File: config.mk
export PLATFORM = asap7
export DESIGN_NAME = multisim_push_arbiter_flat
export DESIGN_NICKNAME = d
export VERILOG_FILES = /design/src/rtl/multisim_push_arbiter_if.sv /design/src/rtl/multisim_push_arbiter.sv /design/src/flat_wrapper.sv
export SDC_FILE = /design/constraint.sdc
export NUM_CORES = 1
export LEC_CHECK = 0
export ABC_AREA = 1
export BUFFER_PORTS_ARGS = -buffer_cell BUFx2_ASAP7_75t_R
export CORE_MARGIN = 1.2
export CORE_UTILIZATION = 55
export CORNER = TC
export DETAILED_ROUTE_END_ITERATION = 10
export PLACE_DENSITY = 0.9
export SYNTH_ARGS = -nofsm -noshare
export SYNTH_HDL_FRONTEND = slang
export SYNTH_SLANG_ARGS = --single-unit
File: constraint.sdc
# times in ps, capacitances in fF
create_clock -name clk -period 1070 [get_ports clk]
set_clock_uncertainty 5 [all_clocks]
set_input_delay 53.5 -clock clk [delete_from_list [all_inputs] [get_ports clk]]
set_output_delay 53.5 -clock clk [all_outputs]
set_load 1 [all_outputs]
File: src/rtl/multisim_push_arbiter_if.sv
// multisim_push_arbiter_if: requester-side and push-server-side handshake bundle for the arbiter.
// With MULTISIM_ARB_SRC_TAG_EN defined, out_data carries the source index in its MSBs.
interface multisim_push_arbiter_if #(
    parameter int DATA_WIDTH = 64,
    parameter int N_REQ      = 4
);
    localparam int SRC_W = $clog2(N_REQ);
`ifdef MULTISIM_ARB_SRC_TAG_EN
    localparam int OUT_W = DATA_WIDTH + SRC_W;
`else
    localparam int OUT_W = DATA_WIDTH;
`endif
    logic [N_REQ-1:0]            req_vld;
    logic [N_REQ-1:0]            req_rdy;
    logic [N_REQ*DATA_WIDTH-1:0] req_data;
    logic                        out_vld;
    logic                        out_rdy;
    logic [OUT_W-1:0]            out_data;
    logic [SRC_W-1:0]            out_src;
    modport master (output req_vld, req_data, out_rdy, input req_rdy, out_vld, out_data, out_src);
    modport slave  (input req_vld, req_data, out_rdy, output req_rdy, out_vld, out_data, out_src);
endinterface

File: src/rtl/multisim_push_arbiter.sv
// multisim_push_arbiter: round-robin arbiter with per-owner burst lock feeding one registered push stage.
// Define MULTISIM_ARB_SRC_TAG_EN to prepend the source index to out_data.
module multisim_push_arbiter #(
    parameter int DATA_WIDTH = 64,
    parameter int N_REQ      = 4,
    parameter int BURST_LEN  = 1
) (
    input logic                    clk,
    input logic                    rst_n,
    multisim_push_arbiter_if.slave bus
);
    localparam int SRC_W = $clog2(N_REQ);
    localparam int CNT_W = $clog2(BURST_LEN + 1);
`ifdef MULTISIM_ARB_SRC_TAG_EN
    localparam int OUT_W = DATA_WIDTH + SRC_W;
`else
    localparam int OUT_W = DATA_WIDTH;
`endif
    typedef enum logic {IDLE, BURST} state_t;
    state_t                r_state;
    state_t                w_state_nxt;
    logic [CNT_W-1:0]      r_cnt;
    logic [CNT_W-1:0]      w_cnt_nxt;
    logic [CNT_W-1:0]      w_cnt_inc;
    logic [SRC_W-1:0]      r_owner;
    logic [SRC_W-1:0]      w_owner_nxt;
    logic [SRC_W-1:0]      r_ptr;
    logic [SRC_W-1:0]      w_ptr_nxt;
    logic                  r_out_vld;
    logic [OUT_W-1:0]      r_out_data;
    logic [SRC_W-1:0]      r_out_src;
    logic                  w_can_load;
    logic                  w_own_vld;
    logic                  w_locked;
    logic                  w_rr_hit;
    logic [SRC_W-1:0]      w_rr_idx;
    logic [SRC_W-1:0]      w_sel;
    logic                  w_sel_vld;
    logic                  w_accept;
    logic [N_REQ-1:0]      w_grant;
    logic [DATA_WIDTH-1:0] w_payload;
    logic [OUT_W-1:0]      w_out_word;

    assign w_can_load = !r_out_vld || bus.out_rdy;
    assign w_own_vld  = bus.req_vld[r_owner];
    assign w_cnt_inc  = r_cnt + CNT_W'(1);

    // The lowest offset from ptr wins, so scan downward and let the last hit stand.
    always_comb begin
        w_rr_hit = 1'b0;
        w_rr_idx = '0;
        for (int k = N_REQ - 1; k >= 0; k--) begin
            if (bus.req_vld[(int'(r_ptr) + k) % N_REQ]) begin
                w_rr_hit = 1'b1;
                w_rr_idx = SRC_W'((int'(r_ptr) + k) % N_REQ);
            end
        end
    end

    // ptr already equals owner+1 while locked, so a released lock re-arbitrates from there.
    always_comb begin
        w_state_nxt = r_state;
        w_cnt_nxt   = r_cnt;
        w_owner_nxt = r_owner;
        w_locked    = (r_state == BURST) && (w_own_vld || !w_can_load);
        w_sel       = w_locked ? r_owner : w_rr_idx;
        w_sel_vld   = w_locked ? w_own_vld : w_rr_hit;
        w_accept    = w_sel_vld && w_can_load;
        if (w_accept && w_locked) begin
            w_state_nxt = (w_cnt_inc == CNT_W'(BURST_LEN)) ? IDLE : BURST;
            w_cnt_nxt   = (w_cnt_inc == CNT_W'(BURST_LEN)) ? '0 : w_cnt_inc;
        end else if (w_accept && BURST_LEN > 1) begin
            w_state_nxt = BURST;
            w_cnt_nxt   = CNT_W'(1);
            w_owner_nxt = w_sel;
        end else if (r_state == BURST && !w_locked) begin
            w_state_nxt = IDLE;
            w_cnt_nxt   = '0;
        end
    end

    assign w_grant   = w_sel_vld ? (N_REQ'(1) << w_sel) : '0;
    assign w_payload = bus.req_data[w_sel*DATA_WIDTH +: DATA_WIDTH];
    assign w_ptr_nxt = (w_sel == SRC_W'(N_REQ - 1)) ? '0 : w_sel + SRC_W'(1);
`ifdef MULTISIM_ARB_SRC_TAG_EN
    assign w_out_word = {w_sel, w_payload};
`else
    assign w_out_word = w_payload;
`endif

    always_ff @(posedge clk or negedge rst_n) begin
        if (!rst_n) begin
            r_state <= IDLE;
            r_cnt   <= '0;
            r_owner <= '0;
        end else begin
            r_state <= w_state_nxt;
            r_cnt   <= w_cnt_nxt;
            r_owner <= w_owner_nxt;
        end
    end

    always_ff @(posedge clk or negedge rst_n) begin
        if (!rst_n) begin
            r_out_vld  <= 1'b0;
            r_out_data <= '0;
            r_out_src  <= '0;
            r_ptr      <= '0;
        end else if (w_accept) begin
            r_out_vld  <= 1'b1;
            r_out_data <= w_out_word;
            r_out_src  <= w_sel;
            r_ptr      <= w_ptr_nxt;
        end else if (bus.out_rdy) begin
            r_out_vld  <= 1'b0;
        end
    end

    // Ready is masked by rst_n so nothing looks accepted while reset is held.
    assign bus.req_rdy  = w_grant & {N_REQ{w_can_load & rst_n}};
    assign bus.out_vld  = r_out_vld;
    assign bus.out_data = r_out_data;
    assign bus.out_src  = r_out_src;

    a_grant_onehot: assert property (@(posedge clk) disable iff (!rst_n) $onehot0(w_grant));
    for (genvar g = 0; g < N_REQ; g++) begin : g_proto
        a_req_hold: assert property (@(posedge clk) disable iff (!rst_n)
            bus.req_vld[g] && !bus.req_rdy[g] |=>
            bus.req_vld[g] && $stable(bus.req_data[g*DATA_WIDTH +: DATA_WIDTH]));
    end
endmodule

File: src/flat_wrapper.sv
// flat-port wrapper written by rule: the top's interface ports become plain ports
module multisim_push_arbiter_flat 
#(
    parameter int DATA_WIDTH = 64,
    parameter int N_REQ      = 4,
    parameter int BURST_LEN  = 1
)
  (clk, rst_n, bus_req_vld, bus_req_data, bus_out_rdy, bus_req_rdy, bus_out_vld, bus_out_data, bus_out_src);
  multisim_push_arbiter_if #(.DATA_WIDTH(DATA_WIDTH), .N_REQ(N_REQ)) bus_i ();
  input logic clk;
  input logic rst_n;
  input wire logic [$bits(bus_i.req_vld)-1:0] bus_req_vld;
  input wire logic [$bits(bus_i.req_data)-1:0] bus_req_data;
  input wire logic [$bits(bus_i.out_rdy)-1:0] bus_out_rdy;
  output wire logic [$bits(bus_i.req_rdy)-1:0] bus_req_rdy;
  output wire logic [$bits(bus_i.out_vld)-1:0] bus_out_vld;
  output wire logic [$bits(bus_i.out_data)-1:0] bus_out_data;
  output wire logic [$bits(bus_i.out_src)-1:0] bus_out_src;
  assign bus_i.req_vld = bus_req_vld;
  assign bus_i.req_data = bus_req_data;
  assign bus_i.out_rdy = bus_out_rdy;
  assign bus_req_rdy = bus_i.req_rdy;
  assign bus_out_vld = bus_i.out_vld;
  assign bus_out_data = bus_i.out_data;
  assign bus_out_src = bus_i.out_src;
  multisim_push_arbiter #(.DATA_WIDTH(DATA_WIDTH), .N_REQ(N_REQ), .BURST_LEN(BURST_LEN)) u_core (.clk(clk), .rst_n(rst_n), .bus(bus_i));
endmodule
## Word-level counts from Yosys, hierarchy flattened

Cells that the tools add are included.
Widths: inputs -> output; s select.

| word-level totals | value |
|---|---|
| register bits after elaboration | 71 |
| word-level logic and storage cells | 66 |

| operators by class | value |
|---|---|
| mux-type cells | 29 |
| shift-type cells | 2 |
| eq/ne operators | 1 |
| bitwise logic cells | 5 |
| $lt $le $gt $ge | 4 |
| reductions and logical operators | 14 |
| $add $sub $neg | 5 |

Operator list:

| cell | count |
|---|---|
| $shiftx 256x9->64 | 1 |
| $mux 1 | 18 |
| $lt 3x4->1 const B | 3 |
| $mux 2 | 6 |
| $bmux 1 s2 | 4 |
| $reduce_or 2->1 | 3 |
| $add 2x1->2 const B | 2 |
| $add 2x2->2 const B | 2 |
| $and 4x4->4 | 1 |
| $logic_and 1x1->1 | 4 |
| $mux 4 | 1 |
| $reduce_bool 2->1 | 2 |
| $shl 1x2->4 const A | 1 |
| $and 1x1->1 const A | 3 |
| $logic_not 1->1 | 3 |
| $lt 2x3->1 const B | 1 |
| $eq 2x2->1 const B | 1 |
| $logic_or 1x1->1 | 2 |
| $add 1x1->1 const B | 1 |
| $and 1x1->1 | 1 |

## Logic depth before layout (Yosys ltp)

| depth | value |
|---|---|
| depth in word-level cells | 14 |
| mapped depth | 14 |

## Worst setup path before layout

No wires, ideal clock.

| timing | value |
|---|---|
| path type | register to output |
| start | register u_core.r_ptr[0] |
| end | output port bus_req_rdy[3] |
| required time | 1011.5 ps |
| arrival | 337.3 ps |
| slack | 674.2 ps |
| stages on the path, launching flop included | 13 |
| buffers on the path | 4 |
| cell sequence | DFFASRHQNx1 BUFx6f NAND2x2 AOI21x1 INVx1 NAND2x1 OAI21x1 AOI21x1 BUFx3 INVx2 BUFx3 BUFx3 AND4x1 |

| between the ends | value |
|---|---|
| word-level cells in the longest chain between the ends | 12 |
| elaborated cells between the ends (all ways) | 27 |
| classes of those cells | add/sub: 3; shift: 1; mux: 22; bitwise: 1 |

Ends and longest elaborated chain:

| item | RTL line | source |
|---|---|---|
| start, declared | multisim_push_arbiter.sv:27 | `logic [SRC_W-1:0] r_ptr;` |
| start signal, assigned | multisim_push_arbiter.sv:113 | `r_ptr <= w_ptr_nxt;` |
| $add 2x2->2 | multisim_push_arbiter.sv:53, multisim_push_arbiter.sv:55 |  |
| $bmux 1 s2 | multisim_push_arbiter.sv:53 | `if (bus.req_vld[(int'(r_ptr) + k) % N_REQ]) begin` |
| $mux 1 (implied by the code) (2 in a row) | multisim_push_arbiter.sv:53 |  |
| $mux 2 (4 in a row) | multisim_push_arbiter.sv:53 |  |
| $mux 2 | multisim_push_arbiter.sv:66 | `w_sel = w_locked ? r_owner : w_rr_idx;` |
| $shl 1x2->4 | multisim_push_arbiter.sv:82 | `assign w_grant = w_sel_vld ? (N_REQ'(1) << w_sel) : '0;` |
| $mux 4 * | multisim_push_arbiter.sv:82 |  |
| $and 4x4->4 * | multisim_push_arbiter.sv:120 | `assign bus.req_rdy = w_grant & {N_REQ{w_can_load & rst_n}};` |
| end, declared | flat_wrapper.sv:15 | `output wire logic [$bits(bus_i.req_rdy)-1:0] bus_req_rdy;` |

Mark *: on every way between the ends. The rest lies on a longest branch, timed or not. The select of a mux whose other input is x is not followed.

## Worst setup path after layout

| timing | value |
|---|---|
| start | register u_core.r_ptr[0] |
| end | output port bus_req_rdy[2] |

Same word-level chain as after synthesis.

==> results by group <==
Global route
  • Pin count of the biggest net entering global routing: 117
  • Number of global-route vias before repair: 8929
  • First-pass GRT wire length: 4.69 mm
  • GRT overflow: 0
  • Tot GR Track Use: 0.130

Clock network
  • Clock slew at reported path FFs: 22 ps
  • CTS tree: built
  • Clock sink total: 69
  • CTS Buf Count: 9
  • Clk buf depth: 2
  • CTS root buf: BUFx4
  • Post-cts sizing count: 0
  • H-tree depth: 3
  • Clock Latency Late Sink: 63 ps

Route
  • Vias per inst: 7.10
  • WL per Instance: 2.23 microns
  • Total Wirelength: 2.97 mm
  • Iteration-0 DRC Markers: 192
  • DR vias: 9466
  • # DRC: 0
  • DRT Pass-1 Iters: 4
  • Antenna viol nets, final: 0

Placed design
  • Placed cells: 1316
  • Dpl ws: 451 ps
  • DP HPWL: 2.30 mm
  • Routability cong.: 0.572
  • Area after DPL: 135 sq um
  • # port buffers: 333

Yosys
  • Syn Std Cell Area: 110 sq um
  • Post-synth cell types: 25
  • Biggest area consumer among synthesized cells: DFFASRHQNx1
  • YS warnings: 1
  • Avg Cell Area, Syn: 0.125 sq um
  • Sequential share of the synthesized area: 0.237
  • Post-synthesis register bit count: 69
  • Dominant cells by area after synthesis: DFFASRHQNx1, AOI21x1, NAND3x1
  • Post-Syn Instances: 881
  • Yosys top cell area share: 0.237

Floorplan
  • Die Ht: 16.6 microns
  • Ports: 334
  • Die width: 16.6 microns
  • DIE AREA: 274 sq um
  • Site row count: 51
  • Core area: 194 sq um
  • Initial Util: 0.568

Finish
  • Leading cell types in the layout, fill and taps excluded: BUFx2, AOI21x1, NOR2x1
  • Antenna cell count: 0
  • Fillers: 1019
  • Post-route cell area: 137 sq um
  • Fin cells: 1333
  • Fraction of layout cells with a size suffix above 1: 0.315
  • Area grow syn2layout: 24.2%
  • Most common cell after layout, fill and taps aside: BUFx2
  • Nets: 1491

Hold path
  • HP Class: in2reg

Critical path
  • Slowest cell on the critical path: DFFASRHQNx1
  • Critical Path Sink Type: output pin
  • CP Cell Sequence: INVx2 -> NAND2x1 -> AOI21x1 -> INVx1 -> NAND2x1 -> OAI21x1 -> AOI21x1 -> BUFx3 -> INVx3 -> AND2x2 -> AND3x1 -> BUFx2
  • Arr. time, crit path: 618 ps
  • Critical path class: reg2out
  • CP required: 1012 ps
  • Slowest stage delay, CP: 120 ps
  • Max Fanout on Critical Path: 38
  • Nature of the critical path startpoint: register

Timing
  • Slew @ Worst Pin: 289 ps
  • Slew HR: 0.0969
  • Max Clock Freq: 1.48 GHz
  • Post-layout min period: 676 ps
  • Final Setup Violations: 0
  • Unrepaired setup endpoints after global routing: no
  • Setup WS post-layout: 394 ps
  • Total negative slack: 0 ps
  • Crit share post-route: 0.632
  • Final Hold Viols: 0
  • Slew Limit Fails: 0

Run status
  • Status: completed

Job
  • Max Cap Viol: 0
==> area by class of cell <==
class / count / area (sq um) / share of cell area
Clock buffer: 13 / 1.52 / 0.0111
Multi-Input combinational cell: 624 / 72.6 / 0.530
Inverter: 106 / 4.68 / 0.0342
Tap cell: 102 / 2.97 / 0.0217
Timing Repair Buffer: 349 / 25.9 / 0.189
Tie cell: 69 / 3.02 / 0.0220
Sequential cell: 69 / 26.2 / 0.191
Clock inverter: 1 / 0.0729 / 0.000532
==> through the flow <==
step / utilization / hold slack, ps
2_1_floorplan: - / 27.3
3_3_place_gp: 0.696 / 52.7
3_5_place_dp: 0.696 / 54.1
4_1_cts: 0.705 / 9.47
5_1_grt: 0.705 / 9.28
6_report: 0.705 / 11.6
==> worst paths after layout <==
kind / start / end / slack [ps] / depth (start not counted)
setup reg to reg: u_core.r_ptr[0] / u_core.bus.out_data[25] / 430 / 13
hold / removal: bus_out_rdy / u_core.bus.out_vld / 12 / 3
max in group asynchronous: rst_n / u_core.bus.out_data[21] / 921 / 4
min in group asynchronous: rst_n / u_core.bus.out_data[10] / 12 / 3
setup / recovery: u_core.r_ptr[0] / bus_req_rdy[2] / 394 / 12
hold reg to reg: u_core.bus.out_src[0] / u_core.bus.out_src[0] / 53 / 1
==> sequential cells by signal, indices dropped and copies added (netlist names) <==
signal and count:
u_core.bus.out_vld 1, u_core.bus.out_data 64, u_core.r_ptr 2, u_core.bus.out_src 2
==> cells by family (layout without fill, tap and decap cells) <==
family / Yosys count / count (layout) / synth area share
xor gates and xnor gates: 2 / 2 / 0.00318
AOI/OAI and AO/OA: 325 / 325 / 0.342
DFF: 69 / 69 / 0.237
other: 1 / 69 / 0.000397
and+or+nand+nor: 297 / 297 / 0.314
buffers and inverters: 187 / 469 / 0.103
==> critical path: cells and delay by family (launching register included) <==
family                 cells  cell delay (ps)
and+or+nand+nor            4              120
buffers and inverters      5              217
AOI/OAI and AO/OA          3               54
DFF                        1              120
==> synth_stat cells (all sizes together) <==
cell type / count
TIEHI: 1
XOR2: 1
NAND3: 115
AOI21: 185
NAND2: 30
BUF: 81
OAI21: 124
OA21: 14
AND2: 5
NOR2: 142
AO21: 2
OR3: 1
XNOR2: 1
AND4: 2
DFFASRHQN: 69
AND3: 2
INV: 106
==> routing by layer <==
metal / global-route usage / vias to the layer above / wire, microns
M7: 0 / - / 0
M6: 0 / 2 / 0
M4: 0.0691 / 183 / 475
M3: 0.238 / 788 / 1340
M5: 0.0548 / 2 / 207
M2: 0.278 / 4967 / 949
M1: - / 3524 / -
==> timing repair <==
action	4_1_cts	5_1_grt
setup buffers	0	0
hold endpoints to repair	8	0
hold buffers	3	0
Power is not shown: default switching activity piles up to over one toggle a cycle in this logic, so the estimate is an artifact.
